### config.mk
export PLATFORM = asap7
export DESIGN_NAME = multicycle_sequencer
export DESIGN_NICKNAME = d
export VERILOG_FILES = /design/src/rtl/multicycle_sequencer.sv
export SDC_FILE = /design/constraint.sdc
export NUM_CORES = 1
export LEC_CHECK = 0
export BUFFER_PORTS_ARGS = -buffer_cell BUFx2_ASAP7_75t_R
export CORE_ASPECT_RATIO = 0.6
export CORE_UTILIZATION = 55
export CORNER = WC
export DETAILED_ROUTE_END_ITERATION = 6
export PLACE_DENSITY = 0.82
export SYNTH_ARGS = -nofsm -noshare
export SYNTH_HDL_FRONTEND = slang
export SYNTH_SLANG_ARGS = --single-unit
### constraint.sdc
# times in ps, capacitances in fF
create_clock -name clk -period 490 [get_ports clk]
set_clock_uncertainty 5 [all_clocks]
set_input_delay 49 -clock clk [delete_from_list [all_inputs] [get_ports clk]]
set_output_delay 49 -clock clk [all_outputs]
set_load 0.5 [all_outputs]
### src/rtl/multicycle_sequencer.sv
// Multi-cycle FETCH/DECODE/EXEC/MEM sequencer for the MIPS8 core.
// Turns latched opcodes into single-cycle datapath strobes and PC updates.
module multicycle_sequencer #(
  parameter int unsigned MEM_TIMEOUT = 15,
  parameter int unsigned CNT_W = 16
) (
  input  logic             clk,
  input  logic             reset,
  output logic             imem_req,
  input  logic             imem_ack,
  input  logic [4:0]       instr_opcode,
  output logic             dmem_req,
  input  logic             dmem_ack,
  input  logic             flag_z,
  input  logic             flag_l,
  input  logic             flag_g,
  input  logic             halt_req,
  output logic [4:0]       ir_opcode,
  output logic             ir_write,
  output logic             reg_we,
  output logic             flags_we,
  output logic             dm_we,
  output logic             pc_inc,
  output logic             pc_load,
  output logic             illegal_op,
  output logic             bus_error,
  output logic [CNT_W-1:0] retired,
  output logic [1:0]       state
);

  localparam logic [1:0] S_FETCH  = 2'd0;
  localparam logic [1:0] S_DECODE = 2'd1;
  localparam logic [1:0] S_EXEC   = 2'd2;
  localparam logic [1:0] S_MEM    = 2'd3;

  localparam logic [4:0] OP_LW   = 5'd7;
  localparam logic [4:0] OP_SW   = 5'd8;
  localparam logic [4:0] OP_JUMP = 5'd17;

  localparam logic [7:0] TO_LAST = 8'(MEM_TIMEOUT - 1);

  logic [1:0] next;
  logic [7:0] wait_cnt;
  logic       is_alu;
  logic       is_mov;
  logic       is_cmp;
  logic       is_mem;
  logic       is_ill;
  logic       taken;
  logic       mem_to;
  logic       retire;

  always_comb begin
    is_alu = 1'b0;
    is_mov = 1'b0;
    is_cmp = 1'b0;
    is_mem = 1'b0;
    taken  = 1'b0;
    is_ill = ir_opcode > OP_JUMP;
    case (ir_opcode)
      5'd1, 5'd2, 5'd3, 5'd4,
      5'd5, 5'd10, 5'd11: is_alu = 1'b1;
      5'd6, 5'd9:         is_mov = 1'b1;
      5'd12:              is_cmp = 1'b1;
      OP_LW, OP_SW:       is_mem = 1'b1;
      5'd13:              taken = flag_z;
      5'd14:              taken = !flag_z;
      5'd15:              taken = flag_g;
      5'd16:              taken = flag_l;
      OP_JUMP:            taken = 1'b1;
      default:            taken = 1'b0;
    endcase
  end

  // Every strobe is gated by reset so nothing leaks during the reset cycle.
  always_comb begin
    next       = state;
    imem_req   = 1'b0;
    ir_write   = 1'b0;
    dmem_req   = 1'b0;
    dm_we      = 1'b0;
    reg_we     = 1'b0;
    flags_we   = 1'b0;
    pc_inc     = 1'b0;
    pc_load    = 1'b0;
    illegal_op = 1'b0;
    retire     = 1'b0;
    mem_to     = 1'b0;
    if (!reset) begin
      case (state)
        S_FETCH: begin
          imem_req = !halt_req;
          if (imem_ack && !halt_req) begin
            ir_write = 1'b1;
            next     = S_DECODE;
          end
        end
        S_DECODE: next = S_EXEC;
        S_EXEC: begin
          if (is_mem) begin
            next = S_MEM;
          end else begin
            reg_we     = is_alu || is_mov;
            flags_we   = is_alu || is_cmp;
            pc_load    = taken;
            pc_inc     = !taken;
            illegal_op = is_ill;
            retire     = 1'b1;
            next       = S_FETCH;
          end
        end
        default: begin
          dmem_req = 1'b1;
          dm_we    = ir_opcode == OP_SW;
          mem_to   = !dmem_ack && wait_cnt == TO_LAST;
          if (dmem_ack) begin
            reg_we = ir_opcode == OP_LW;
            pc_inc = 1'b1;
            retire = 1'b1;
            next   = S_FETCH;
          end else if (mem_to) begin
            pc_inc = 1'b1;
            next   = S_FETCH;
          end
        end
      endcase
    end
  end

  always_ff @(posedge clk) begin
    if (reset) begin
      state     <= S_FETCH;
      ir_opcode <= '0;
      retired   <= '0;
      bus_error <= 1'b0;
      wait_cnt  <= '0;
    end else begin
      state <= next;
      if (ir_write) ir_opcode <= instr_opcode;
      if (retire) retired <= retired + CNT_W'(1);
      if (mem_to) bus_error <= 1'b1;
      if (state == S_EXEC) wait_cnt <= '0;
      else if (state == S_MEM && !dmem_ack) wait_cnt <= wait_cnt + 8'd1;
    end
  end

endmodule

# Word-level counts from Yosys, hierarchy flattened
# Index checks and enable logic that the tools add are counted.
classes:
  eq_ne: 22
  addsub: 2
  n_mux: 43
  magnitude_cmp: 1
  n_reduce_logical: 18
ops:
  columns: ["operator", "count"]
  rows:
  - ["equality test 5 x 4 -> 1 bit, second input constant", 8]
  - ["two-way mux 1 bit", 34]
  - ["equality test 5 x 3 -> 1 bit, second input constant", 4]
  - ["adder 16 x 1 -> 16 bit, second input constant", 1]
  - ["equality test 5 x 2 -> 1 bit, second input constant", 2]
  - ["equality test 5 bit, second input constant", 2]
  - ["adder 8 x 1 -> 8 bit, second input constant", 1]
  - ["equality test 8 x 4 -> 1 bit, second input constant", 1]
  - ["two-way mux 2 bit", 4]
  - ["OR reduction 2 bit", 4]
  - ["OR reduction 7 bit", 1]
  - ["one-hot mux 1 bit (2 select lines)", 3]
  - ["one-hot mux 2 bit (3 select lines)", 1]
  - ["equality test 5 x 1 -> 1 bit, second input constant", 1]
  - ["greater-than comparator 5 bit, second input constant", 1]
  - ["one-hot mux 1 bit (5 select lines)", 1]
  - ["nonzero test 5 bit", 1]
  - ["equality test 2 bit, second input constant", 2]
  - ["logical NOT 1 bit", 4]
  - ["logical AND 1 bit", 3]
  - ["OR reduction 3 bit", 1]
  - ["equality test 2 x 1 -> 1 bit, second input constant", 1]
  - ["logical NOT 2 bit", 1]
  - ["logical OR 1 bit", 2]
  - ["2 further kinds", 2]
word_totals:
  word_cells: 91
  inputBits: 13
  output_inout_bits: 33
  reg_bits: 32

# Longest topological paths before layout
# Gate-level depths: netlist of run 1.
depth:
  ltp_word: 7
  depth_mapped: 8
  depth_no_buf: 6

# Worst setup path before layout of run 1
# Ideal clock, no wire load.
synth_path:
  path_type: "register -> register"
  start: "reg state[0]"
  end: "reg wait_cnt[7]"
  setup_ps: 27.6
  t_arrival_ps: 439.4
  required_time_ps: 457.4
  path_slack_ps: 18.0
  path_buffers: 1
  path_stages_with_launch: 8
  period_less_slack_ps: 472.0
  cell_sequence: "DFFHQNx1 BUFx3 OR4x1 OR3x1 OR4x1 OR2x2 XOR2x2 AND2x4"
synth_via:
  elab_chain_len: 2
  word_cells_on_any_way: 4
  cone_classes: "eq/ne: 2; reduce/logical: 2"
synth_rtl:
  columns: ["item", "line", "text"]
  rows:
  - ["start, declared", "28", "output logic [1:0] state"]
  - ["start signal, assigned", "138", "state <= next;"]
  - ["equality test 2 bit, on equally long branches", "142, 143", null]
  - ["OR reduction 2 bit (no source line) or logical AND 1 bit (tied branches)", null, null]
  - ["end signal, assigned", "143", "else if (state == S_MEM && !dmem_ack) wait_cnt <= wait_cnt + 8'd1;"]
  - ["end, declared", "43", "logic [7:0] wait_cnt;"]
# Parallel ways exist; a longest one is shown, timed or not.
# A chain may end at the register's enable or synchronous reset.

# Worst setup path after layout of run 1
layout_path:
  start: "reg ir_opcode[1]"
  end: "out reg_we"
layout_via:
  elab_chain_len: 7
  word_cells_on_any_way: 22
  cone_classes: "eq/ne: 11; mux: 7; reduce/logical: 4"
layout_rtl:
  columns: ["item", "line", "text"]
  rows:
  - ["start, declared", "18", "output logic [4:0] ir_opcode,"]
  - ["start signal, assigned", "139", "if (ir_write) ir_opcode <= instr_opcode;"]
  - ["equality test 5 x 1 -> 1 bit (tied with other cells)", "60", "case (ir_opcode)"]
  - ["OR reduction 7 bit or OR reduction 2 bit (tied branches)", "60", null]
  - ["two-way mux 1 bit", "60", null]
  - ["logical OR 1 bit", "103", "reg_we = is_alu || is_mov;"]
  - ["two-way mux 1 bit", "100", "if (is_mem) begin"]
  - ["one-hot mux 1 bit (2 select lines) (*)", "90", "case (state)"]
  - ["two-way mux 1 bit (*)", "89", "if (!reset) begin"]
  - ["end, declared", "20", "output logic reg_we,"]
# Mark *: on every way between the ends. The rest lies on a longest branch, timed or not.

==> results of run 1 <==
==> cells in the final DEF, fill, tap and decap left out, drive strengths merged <==
cell type  Yosys  routed
AO22           1       1
AND4           4       4
AND2          12      12
OA211         11      11
AO21           4       4
AO32           1       1
NOR2           6       6
NOR3           3       3
AND5           1       1
OR5            3       3
OR3           19      19
XOR2           1       1
OAI21          6       6
INV           34      34
OR2            7       7
NAND2         16      16
BUF           13      75
OR4            7       7
AND3          18      18
DFFHQN        32      32
XNOR2          8       8
OA21           5       5
AOI21          7       7
==> stage by stage <==
step | hold WS (ps) | area (µm²) | setup WS (ps) | power (mW) | cells
after floorplan | 77.2 | 26.1 | 18.0 | 0.0749 | 219
after global placement | 78.4 | 30.5 | 48.0 | 0.0784 | 302
after detailed placement | 78.9 | 30.5 | 40.2 | 0.0786 | 302
after CTS | 13.9 | 31.6 | 0.300 | 0.110 | 317
after global routing | 12.8 | 31.9 | -14.6 | 0.114 | 319
final | 16.5 | 31.9 | 0.284 | 0.111 | 319
==> area by class of cell <==
cell class              instances  area (µm²)  share of cell area [%]
multi-input cells             140        14.4                    45.1
clock buffers                   8       0.627                    1.97
flip-flops and latches         32        9.33                    29.3
well taps                      38        1.11                    3.48
repair buffers                 67        4.93                    15.5
inverters                      34        1.50                    4.71
==> synthesized netlist by cell type <==
| library cell | number |
|---|---|
| AND5x1_ASAP7_75t_R | 1 |
| DFFHQNx1_ASAP7_75t_R | 32 |
| OAI21x1_ASAP7_75t_R | 6 |
| OR5x1_ASAP7_75t_R | 3 |
| NOR2x1_ASAP7_75t_R | 6 |
| AND2x2_ASAP7_75t_R | 11 |
| AO32x1_ASAP7_75t_R | 1 |
| OA211x2_ASAP7_75t_R | 11 |
| OR3x1_ASAP7_75t_R | 19 |
| NOR3x1_ASAP7_75t_R | 3 |
| BUFx3_ASAP7_75t_R | 3 |
| OR4x1_ASAP7_75t_R | 7 |
| AND3x1_ASAP7_75t_R | 18 |
| AND4x1_ASAP7_75t_R | 4 |
| AND2x4_ASAP7_75t_R | 1 |
| OA21x2_ASAP7_75t_R | 5 |
| BUFx2_ASAP7_75t_R | 10 |
| AO21x1_ASAP7_75t_R | 4 |
| AOI21x1_ASAP7_75t_R | 7 |
| NAND2x1_ASAP7_75t_R | 16 |
| OR2x2_ASAP7_75t_R | 7 |
| INVx1_ASAP7_75t_R | 34 |
| XNOR2x2_ASAP7_75t_R | 8 |
| XOR2x2_ASAP7_75t_R | 1 |
| AO22x1_ASAP7_75t_R | 1 |
==> metal layers <==
layer	routed length [µm]	vias to the layer above	GRT usage, %
M4	68	30	3.51
M2	218	1061	19.7
M7	0	-	0
M5	20	0	2.44
M1	-	854	-
M3	210	159	14.4
M6	0	0	0
==> kinds of logic (layout without fill, tap and decap cells) <==
kind of cell    count (synthesis)  in the layout
compound gates                 35             35
simple gates                   96             96
buf+inv                        47            109
flops                          32             32
xor+xnor                        9              9
==> final timing paths <==
check | from | slack, ps | depth (start not counted) | end
worst min-delay path | reset | 16 | 3 | bus_error$_SDFFE_PP0P_
worst max-delay path | ir_opcode[1]$_SDFFE_PP0P_ | 0.3 | 7 | reg_we
worst min register to register | retired[11]$_SDFFE_PP0P_ | 88 | 1 | retired[11]$_SDFFE_PP0P_
worst max register to register | state[0]$_SDFFE_PP0P_ | 13 | 7 | wait_cnt[7]$_SDFFE_PP0P_
==> worst max-delay path: cells and delay by family, from the launching register on <==
family / cells / cell delay [ps]
buffers and inverters: 1 / 26
flip-flops: 1 / 107
AND/OR/NAND/NOR: 4 / 142
AO/OA/AOI/OAI: 2 / 86
==> registers in the layout (all words and copies together), names as in the netlist <==
signal,flops
retired,16
wait_cnt,8
ir_opcode,5
state,2
bus_error,1
==> repair_timing <==
action                                 CTS  global route
setup endpoints to repair                2             5
hold buffers                             1             0
setup buffers                            6             2
pin swaps                                1             5
endpoints found under the hold margin    1             0
resized for setup                        3             4
==> power groups by stage <==
stage / Clock [mW] / Combinational, mW / Sequential (mW)
finish: 0.0333 / 0.0149 / 0.0625
global route: 0.0357 / 0.0156 / 0.0626
CTS: 0.0335 / 0.0143 / 0.0626
detailed placement: 0 / 0.0132 / 0.0654
global placement: 0 / 0.0131 / 0.0654
floorplan: 0 / 0.00977 / 0.0651
==> results.md, run 1 <==
Clocking:
- The depth of the CTS H-tree is 2.
- The library cell used as clock root buffer is BUFx2_ASAP7_75t_R.
- No sink is reached through more buffers than the 2 on the longest clock path.
- Clock tree synthesis inserted a total of 5 buffers.
- The clock transition time at the flip-flop clock pins of the worst setup and hold paths is between 40 and 50 ps.
- At the later pin of the worst-skew pair, clock insertion delay measures ~74 ps.
- The clock net in this run drives a total of 32 sinks.
- TritonCTS built the clock tree.

Hold path:
- The tightest min-delay check is of the input pin to register type.

Layout:
- The area added between synthesis and finish is 22.1%.
- 0 antenna diodes ended up in the layout.
- The filler cells instantiated in the layout total 261.
- The final core area utilization is between 70% and 80%.
- Cells with a size suffix above 1 make up 43.4% of the layout.
- The layout net count is about 300.

Synthesis:
- The number of different library cells used by synthesis comes to 25.
- The cell area that synthesis handed to floorplanning was roughly 26 µm².
- In the post-synthesis netlist, the biggest area contributors are DFFHQNx1_ASAP7_75t_R 36%, OR3x1_ASAP7_75t_R 6.4%, AND3x1_ASAP7_75t_R 6.0%.
- Summing the areas of all compound-gate instances in the mapped netlist gives between 10 and 15% of the synthesized area.
- The synthesized netlist cell count is between 200 and 250.
- The XOR/XNOR share of the synthesized area is around 5.5%.
- After Yosys synthesis, and, or, nand and nor cells account for between 30% and 40% of the synthesized area.
- The portion of the post-synthesis area used by sequential elements is 35.7%.
- The area share of the largest cell type after synthesis is between 30% and 40%.
- The post-synthesis average cell area is between 0.1 and 0.15 µm².
- Synthesis produced a netlist with a net count of between 200 and 250.
- The flip-flop and latch count after synthesis is 32.
- The arithmetic-cell share of the synthesized area counting full adders, half adders and majority gates is 0%.
- The combinational family with the most area after synthesis is simple AND/OR/NAND/NOR gates.
- The cell accounting for the most synthesized area is DFFHQNx1_ASAP7_75t_R.
- The number of warning messages in the yosys log is 1.

GRT:
- The largest net degree at the start of global routing is 20.
- The first global-routing pass estimated around 850 µm of wire.
- The total track usage is slightly above 8%.
- The global route total overflow is 0.
- The via count of the first global-routing pass was around 2000.

Power and ir drop:
- In this run the power density over the cells is 3470 nW/µm².
- The clock network burns 30.1% of the power.
- Of the total power, the share spent switching nets is approximately a quarter.
- The highest ir drop seen on vdd is 1.41 mV.
- The sequential share of power is between 50% and 60%.
- The leakage power is 458 nW.
- Summed over all nets, the switching power comes to around 27 µW.
- The internal portion of the total power is around 83 µW.
- In this run, the combinational gates consume between 10 and 15% of the power.

Run status:
- The flow ran to the end, and the final reports show no timing, DRC or antenna violations.

Critical path:
- STA classifies the critical path startpoint as a register.
- The critical path is of the register to primary output type.
- The category of the worst setup path capture point is a primary output.
- In this run the worst path has a maximum fanout of 5.
- Data on the critical path arrives at its endpoint at 436 ps.
- On the worst path, the slowest cell contributes a delay of between 100 and 150 ps.
- The data required time at the worst endpoint is around 440 ps.
- The critical path goes through AND3x2, AND2x4, OA21x2, NOR2x1, AO32x1, AND2x2, BUFx3.
- The slowest stage of the critical path belongs to the cell DFFHQNx1_ASAP7_75t_R.

Timing:
- The transition time at the pin with the least slew margin is about 130 ps.
- The final-report setup violation count is 0.
- Derived from the worst setup path, the maximum achievable clock frequency is between 2000 and 2500 MHz.
- Setup repair after global routing could not meet its margin everywhere.
- The final number of max-transition violations was 0.
- Adding up every negative setup slack in the final design gives 0 ps.
- The worst slew margin relative to its limit is roughly three fifths.
- The number of failing hold endpoints at the final stage is 0.
- The worst path in the final design needs a cycle of 490 ps, including I/O delays and setup.
- In the finished design, the share of the clock period the worst path needs comes to between 90% and 100%.

Detailed routing:
- Wires add up to between 500 and 600 µm.
- The first-pass iteration count of the detailed router is 4.
- The vias per cell is 6.60.
- After detailed routing, the average wire length per cell comes to ~1.6 µm.
- The detail route stage leaves a number of antenna-violating nets equal to 0.
- The count of vias placed by the detailed router is roughly 2100.
- In the routed design, unresolved DRC markers number 0.
- The DRC violation total after the first TritonRoute iteration is 35.

Die:
- For this configuration, the core starts out at a cell density of about 57%.
- The floorplan step set the die width to 10.9 µm.
- The total die area is between 70 and 80 µm².
- The die is 7.34 µm tall.
- In this run the count of I/O pins placed on the die edge is between 40 and 50.
- The count of standard-cell rows is 19.
- The placeable core region is between 40 and 50 µm².

Place:
- The final estimated routing congestion in global placement is roughly 0.54.
- The HPWL after detailed placement is 416 µm.
- Buffers placed on the I/O ports in this run total 45.

Job:
- Across the run, the number of max-cap violations was 0.
Note: power is estimated with default switching activity, not from simulation.
==> run 2: changes to the inputs <==
--- a/config.mk
+++ b/config.mk
@@ -7,3 +7,2 @@
 export LEC_CHECK = 0
-export BUFFER_PORTS_ARGS = -buffer_cell BUFx2_ASAP7_75t_R
 export CORE_ASPECT_RATIO = 0.6
@@ -12,3 +11,4 @@
 export DETAILED_ROUTE_END_ITERATION = 6
-export PLACE_DENSITY = 0.82
+export DONT_BUFFER_PORTS = 1
+export PLACE_DENSITY = 0.73
 export SYNTH_ARGS = -nofsm -noshare
--- a/constraint.sdc
+++ b/constraint.sdc
@@ -5,2 +5,2 @@
 set_output_delay 49 -clock clk [all_outputs]
-set_load 0.5 [all_outputs]
+set_load 1 [all_outputs]
==> run 2 against run 1 <==
Sequential cell count unchanged. Die area unchanged. Combinational power fell by 23%. Critical path depth fell by 1. Routed wire length shrank 5.0%. Count of clock-buffer cells in the layout is the same. Clock power rose by 34%. Register-to-register slack gained 7 ps. Total power up 7.5%. Core utilization shrank 7.5 points. Final area shrank 11%. Critical path type unchanged. Highest routed layer unchanged.
==> results.md, run 2 (synthesis gave the netlist of run 1 again) <==
Run status:
- The run finished with clean final reports.

Die:
- The starting utilization of the core area is 57.5% (unchanged).
- The count of standard-cell rows is 19 (unchanged).
- The width of the die is 10.9 µm (unchanged).
- The placeable core region is 45.4 µm² (unchanged).
- The total die area is 79.9 µm² (unchanged).
- The height of the chip came to 7.34 µm (unchanged).
- The number of I/O pins is 46 (unchanged).

Layout:
- The area added between synthesis and finish is 9.10%.
- The cell area after layout is 28.5 µm² (-11%).
- The register name with the most flops is retired.
- The flip-flop count of the largest register after layout is 16 (unchanged).
- The most common cell after layout, fill and taps aside is INVx1_ASAP7_75t_R.
- The antenna diode count is 0 (unchanged).
- In the layout the commonest cells are 34 x INVx1_ASAP7_75t_R, 32 x DFFHQNx1_ASAP7_75t_R, 22 x BUFx2_ASAP7_75t_R.
- The layout net count came to 243 (-17%).
- The largest registers in the layout are retired x16, wait_cnt x8, ir_opcode x5.
- The layout cell share with drive strength beyond 1 is 30.7% (-13 points).

Detailed routing:
- The wire length per cell after detailed routing is 1.83 µm (+13%).
- The vias per cell is 6.98 (+5.8%).
- The number of antenna-violating nets in the routed design is 0 (unchanged).
- The overall routed net length is 493 µm (-5.0%).
- The remaining design rule violation count is 0 (unchanged).
- The count of vias placed by the detailed router is 1878 (-11%).
- The first-pass iteration count of the detailed router is 4 (unchanged).
- The DRC violation total after the first TritonRoute iteration is 30 (-14%).

Timing:
- The maximum operating frequency is 2090 MHz (+2.6%).
- The final number of max-transition violations is 0 (unchanged).
- The final critical path time including I/O delays and setup is 478 ps (-12.2 ps).
- The worst slew margin relative to its limit is 58.8% (+0.60 points).
- The final-report setup violation count came to 0 (unchanged).
- The portion of the clock cycle consumed by the worst path in the final layout is 97.5% (-2.5 points).
- The number of failing hold endpoints at the final stage is 0 (unchanged).
- The transition time at the pin with the least slew margin came to 132 ps (-1.91 ps).
- The total negative setup slack is 0 ps (unchanged).
- The final worst setup slack is 12.5 ps (+12.2 ps).

Clocking:
- The depth of the CTS H-tree was 2 (unchanged).
- Clock tree synthesis selected as its root buffer the cell BUFx2_ASAP7_75t_R.
- The clock transition time at the flip-flop clock pins of the worst setup and hold paths is 46 ps (about the same).
- The maximum count of clock buffers along a single path is 2 (unchanged).
- The number of clock sinks seen by CTS is 32 (unchanged).
- The insertion delay of the later-clocked pin in the worst-skew pair is 76 ps (+2 ps).
- The number of buffers inserted during clock tree synthesis is 5 (unchanged).
- TritonCTS built the clock tree.

Critical path:
- Tracing the worst setup path back leads to its startpoint at ir_opcode[1]$_SDFFE_PP0P_.
- The worst setup path endpoint is reg_we.
- The data required time at the worst endpoint is 436 ps (about the same).
- The category of the worst setup path capture point is a primary output.
- The largest fanout on the critical path is 6 (+1).
- The critical path data arrival time came to 424 ps (-12 ps).
- The critical path is of the register to primary output type.
- The endpoint of the most critical register-to-register path is retired[15]$_SDFFE_PP0P_.
- STA classifies the critical path startpoint as a register.
- The depth of the most critical reg-to-reg path came to 6 (-1).
- The slack of the worst reg-to-reg path is 21 ps (+7 ps).
- The launching point of the worst reg2reg path is retired[3]$_SDFFE_PP0P_.

GRT:
- The via count of the first global-routing pass came to 1762 (-10%).
- The global route total overflow was 0 (unchanged).
- The global-route wire length before repair was 788 µm (-7.2%).
- The total track usage is 7.78% (-0.43 points).
- The largest net degree at the start of global routing is 20 (unchanged).

Hold path:
- The class of the most critical hold timing path is input pin to register.

Place:
- The placed instance area is 26.8 µm² (-12%).
- The HPWL after detailed placement is 382 µm (-8.0%).
- The final estimated routing congestion in global placement is 0.532 (-0.97%).
- The post-placement worst setup slack is 32.9 ps (-7.26 ps).
- The number of input and output port buffers inserted came to 0 (-100%).

Power and ir drop:
- The power density over cell area is 4180 nW/µm² (+20%).
- The highest ir drop seen on vdd came to 1.45 mV (+2.9%).
- The total power of the final layout is 119 µW (+7.5%).
- The leakage power was 374 nW (-18%).

Job:
- The number of max-cap violations was 0 (unchanged).
run 2: cell types whose count changed in the layout (fill, tap and decap cells not counted), sizes merged:
cell and delta:
BUF -50
run 2: worst min-delay path by stage:
stage | cells past startpoint | slack (ps) | to | from
global placement | 1 | 40 | state[0]$_SDFFE_PP0P_ | reset
global route | 4 | 4 | state[1]$_SDFFE_PP0P_ | dmem_ack
finish | 4 | 6 | state[1]$_SDFFE_PP0P_ | dmem_ack
CTS | 4 | 5 | state[1]$_SDFFE_PP0P_ | dmem_ack
detailed placement | 1 | 41 | state[0]$_SDFFE_PP0P_ | reset
floorplan | 2 | 77 | state[0]$_SDFFE_PP0P_ | reset
run 2: power by group:
group	internal, mW	total [mW]	switching (mW)
clock network	0.0244	0.0447	0.0203
registers	0.0616	0.0629	0.00125
logic	0.00513	0.0115	0.00612
total	0.0911	0.119	0.0277
run 2: area by class of cell:
class | instances | area (µm²)
fillers | 268 | 16.9
clock buffers | 8 | 0.889
inverters | 34 | 1.49
repair buffers | 17 | 1.24
multi-input cells | 140 | 14.4
flip-flops and latches | 32 | 9.33
well taps | 38 | 1.11
run 2: metrics by stage:
step           utilization, %  hold slack, ps  cells
6_report                 62.7            5.85    269
5_1_grt                  62.7            3.62    269
4_1_cts                  61.8            4.92    265
3_5_place_dp             59.0            40.9    252
3_3_place_gp             59.0            40.2    252
2_1_floorplan               -            77.2    219
run 2: timing repair:
| item | 4_1_cts | 5_1_grt |
|---|---|---|
| setup buffers | 0 | 4 |
| gates resized for setup | 0 | 3 |
| endpoints found under the hold margin | 6 | 0 |
| hold buffers | 5 | 0 |
| endpoints found under the setup margin | 0 | 1 |
run 2: metal layers:
metal | GRT usage, % | up-vias | wire (µm)
M2 | 16.1 | 980 | 198
M3 | 14.9 | 113 | 214
M7 | 0 | - | 0
M4 | 4.50 | 31 | 56
M5 | 2.61 | 0 | 23
M6 | 0 | 0 | 0
M1 | - | 754 | -
run 2: worst max-delay path, cell delays in order (launching register included):
cell and delay, ps:
DFFHQNx1_ASAP7_75t_R 111, AND3x2_ASAP7_75t_R 63, AND2x4_ASAP7_75t_R 33, OA21x2_ASAP7_75t_R 38, NOR2x2_ASAP7_75t_R 20, AO32x1_ASAP7_75t_R 50
AND2x2_ASAP7_75t_R 32
==> run 3: changes to the inputs <==
REMOVE_ABC_BUFFERS = 1   (was default)
==> run 3 against run 2 <==
Core utilization fell by 0.90 points. Final cell count fell by 0.37%. Critical path type unchanged. Global-route usage fell by 0.056 points. Largest cell class unchanged. Routed wire length fell by 0.20%.
==> results.md, run 3 (synthesis gave the netlist of run 1 again) <==
Timing:
- The transition time at the pin with the least slew margin is 134 ps (+2.08 ps).
- The total negative setup slack is 0 ps (unchanged).
- The portion of the clock cycle consumed by the worst path in the final layout is 96.6% (-0.81 points).
- The maximum operating frequency is 2110 MHz (+0.84%).
- The final critical path time including I/O delays and setup is 474 ps (-3.96 ps).
- The final worst setup slack is 16.4 ps (+3.96 ps).
- The final-report setup violation count is 0 (unchanged).
- The number of failing hold endpoints at the final stage is 0 (unchanged).
- The final number of max-transition violations is 0 (unchanged).
- The worst slew margin relative to its limit is 58.2% (-0.65 points).
- Setup repair after global routing left no endpoint under its margin.

Detailed routing:
- The DRC violation total after the first TritonRoute iteration is 45 (+50%).
- The overall routed net length is 492 µm (-0.20%).
- The wire length per cell after detailed routing is 1.84 µm (+0.17%).
- The number of antenna-violating nets in the routed design is 0 (unchanged).
- The count of vias placed by the detailed router is 1914 (+1.9%).
- The first-pass iteration count of the detailed router is 3 (-1).
- The remaining design rule violation count is 0 (unchanged).
- The vias per cell is 7.14 (+2.3%).

Critical path:
- The critical path starts at ir_opcode[1]$_SDFFE_PP0P_.
- The nature of the critical path startpoint is a register.
- In this run the critical register-to-register path is launched from state[1]$_SDFFE_PP0P_.
- The depth of the most critical reg-to-reg path came to 7 (+1).
- The kind of critical path is register to primary output.
- The worst setup path endpoint is reg_we.
- The data required time at the worst endpoint is 436 ps (about the same).
- The worst register-to-register path ends at retired[14]$_SDFFE_PP0P_.
- The largest fanout on the critical path is 5 (-1).
- The slack of the worst reg-to-reg path is 18 ps (-2 ps).
- The category of the worst setup path capture point is a primary output.
- The critical path data arrival time is 420 ps (-4 ps).

Place:
- The placed instance area is 27.0 µm² (+0.54%).
- The post-placement worst setup slack came to 35.8 ps (+2.85 ps).
- The number of input and output port buffers inserted is 0 (unchanged).
- The HPWL after detailed placement is 387 µm (+1.1%).
- The cell total after placement is 254 (+0.79%).
- The final estimated routing congestion in global placement is 0.522 (-1.8%).

Clocking:
- The depth of the CTS H-tree is 2 (unchanged).
- The library cell used as clock root buffer is BUFx2_ASAP7_75t_R.
- The clock transition time at the flip-flop clock pins of the worst setup and hold paths came to 44 ps (-2 ps).
- The number of buffers inserted during clock tree synthesis is 5 (unchanged).
- The clock tree from TritonCTS is built.
- The insertion delay of the later-clocked pin in the worst-skew pair is 75 ps (about the same).
- The maximum count of clock buffers along a single path is 2 (unchanged).
- The number of clock sinks seen by CTS was 32 (unchanged).

Hold path:
- The worst hold path belongs to the class input pin to register.

Die:
- The number of I/O pins is 46 (unchanged).
- The count of standard-cell rows was 19 (unchanged).
- The width of the die is 10.9 µm (unchanged).
- The placeable core region came to 45.4 µm² (unchanged).
- The height of the chip came to 7.34 µm (unchanged).
- The total die area is 79.9 µm² (unchanged).
- The starting utilization of the core area came to 57.5% (unchanged).

Job:
- The number of max-cap violations is 0 (unchanged).

Layout:
- The largest registers in the layout are retired x16, wait_cnt x8, ir_opcode x5.
- The most common cell after layout, fill and taps aside is INVx1_ASAP7_75t_R.
- The antenna diode count is 0 (unchanged).
- The layout net count is 243 (unchanged).
- The cell area after layout is 28.1 µm² (-1.4%).
- The area added between synthesis and finish is 7.54%.
- More flip-flops sit in one register than any other, and that register is retired.
- The sequential cell area in the final layout came to 9.33 µm² (unchanged).
- In the layout the commonest cells are 34 x INVx1_ASAP7_75t_R, 32 x DFFHQNx1_ASAP7_75t_R, 22 x BUFx2_ASAP7_75t_R.
- The layout cell share with drive strength beyond 1 was 30.0% (-0.74 points).
- The flip-flop count of the largest register after layout is 16 (unchanged).
- The number of fillers in the final layout is 233 (-13%).
- The area taken by multi-input logic gates is 14.3 µm² (-0.81%).
- The filler-free cell count of the finished design is 268 (-0.37%).

Power and ir drop:
- The fraction of power consumed by combinational cells came to 10.4% (+0.7 points).
- The internal power is 80.4 µW (-12%).
- The sequential share of power was 58.8% (+6.0 points).
- The highest ir drop seen on vdd is 1.31 mV (-10%).
- The power density over cell area was 3800 nW/µm² (-9.0%).
- The switching share of power came to 24.4% (+1.2 points).
- The leakage power came to 363 nW (-2.8%).
- The net switching power figure was 26.1 µW (-5.6%).
- The clock network power share is 30.8% (-6.7 points).

GRT:
- The total track usage was 7.72% (-0.056 points).
- The global route total overflow is 0 (unchanged).
- The largest net degree at the start of global routing is 20 (unchanged).
- The global-route wire length before repair is 783 µm (-0.63%).
- The via count of the first global-routing pass is 1711 (-2.9%).

Run status:
- The flow ran to the end, and the final reports show no timing, DRC or antenna violations.
run 3: cell count changes in the layout (fill, tap and decap cells not counted):
cell | before | now
AND2x2_ASAP7_75t_R | 10 | 11
NOR2x2_ASAP7_75t_R | 1 | 0
NOR2x1_ASAP7_75t_R | 5 | 6
AND2x4_ASAP7_75t_R | 2 | 1
BUFx10_ASAP7_75t_R | 2 | 0
BUFx4f_ASAP7_75t_R | 1 | 2
run 3: power by group through the flow:
stage	clock [mW]	combinational, mW	sequential (mW)
floorplan	0	0.00818	0.0656
global placement	0	0.00997	0.0655
detailed placement	0	0.0101	0.0655
CTS	0.0330	0.0107	0.0629
global route	0.0352	0.0117	0.0629
finish	0.0329	0.0111	0.0629
run 3: per-layer routing:
layer	routed length, µm	part of all wire [%]	track usage [%]
M2	194	39	17.0
M3	212	43	13.7
M4	57	12	4.01
M5	27	5.5	3.29
M6	0	0	0
M7	0	0	0
run 3: how the worst min path moves through the flow:
stage | from | end | slack, ps | cells past startpoint
6_report | dmem_ack | wait_cnt[0]$_SDFFE_PP0P_ | 3 | 3
5_1_grt | dmem_ack | wait_cnt[0]$_SDFFE_PP0P_ | 0.8 | 3
4_1_cts | dmem_ack | wait_cnt[0]$_SDFFE_PP0P_ | 2 | 3
3_5_place_dp | reset | state[0]$_SDFFE_PP0P_ | 40 | 1
3_3_place_gp | reset | state[0]$_SDFFE_PP0P_ | 40 | 1
2_1_floorplan | reset | retired[14]$_SDFFE_PP0P_ | 39 | 1
run 3: critical path, stage by stage, from the launching register on:
cell and delay, ps:
DFFHQNx1_ASAP7_75t_R 105, AND3x2_ASAP7_75t_R 58, AND2x2_ASAP7_75t_R 37, OA21x2_ASAP7_75t_R 37, NOR2x1_ASAP7_75t_R 24, AO32x1_ASAP7_75t_R 52
AND2x2_ASAP7_75t_R 32
run 3: cell type report:
type,instances,share of cell area [%]
Tap cell,38,3.95
Inverter,34,5.30
Sequential cell,32,33.2
Clock buffer,7,2.13
Multi-Input combinational cell,140,51.0
Timing Repair Buffer,17,4.41
run 3: what timing repair did:
action / 4_1_cts / 5_1_grt
gates resized for setup: 0 / 1
endpoints found under the setup margin: 0 / 1
hold buffers: 4 / 0
setup buffers: 0 / 3
endpoints found under the hold margin: 5 / 0
run 3: metrics by stage:
step	hold slack, ps	util [%]	power [mW]
final	2.96	61.8	0.107
after global routing	0.777	61.8	0.110
after CTS	2.47	61.3	0.107
after detailed placement	40.4	59.3	0.0756
after global placement	40.1	59.3	0.0755
after floorplan	38.8	-	0.0737
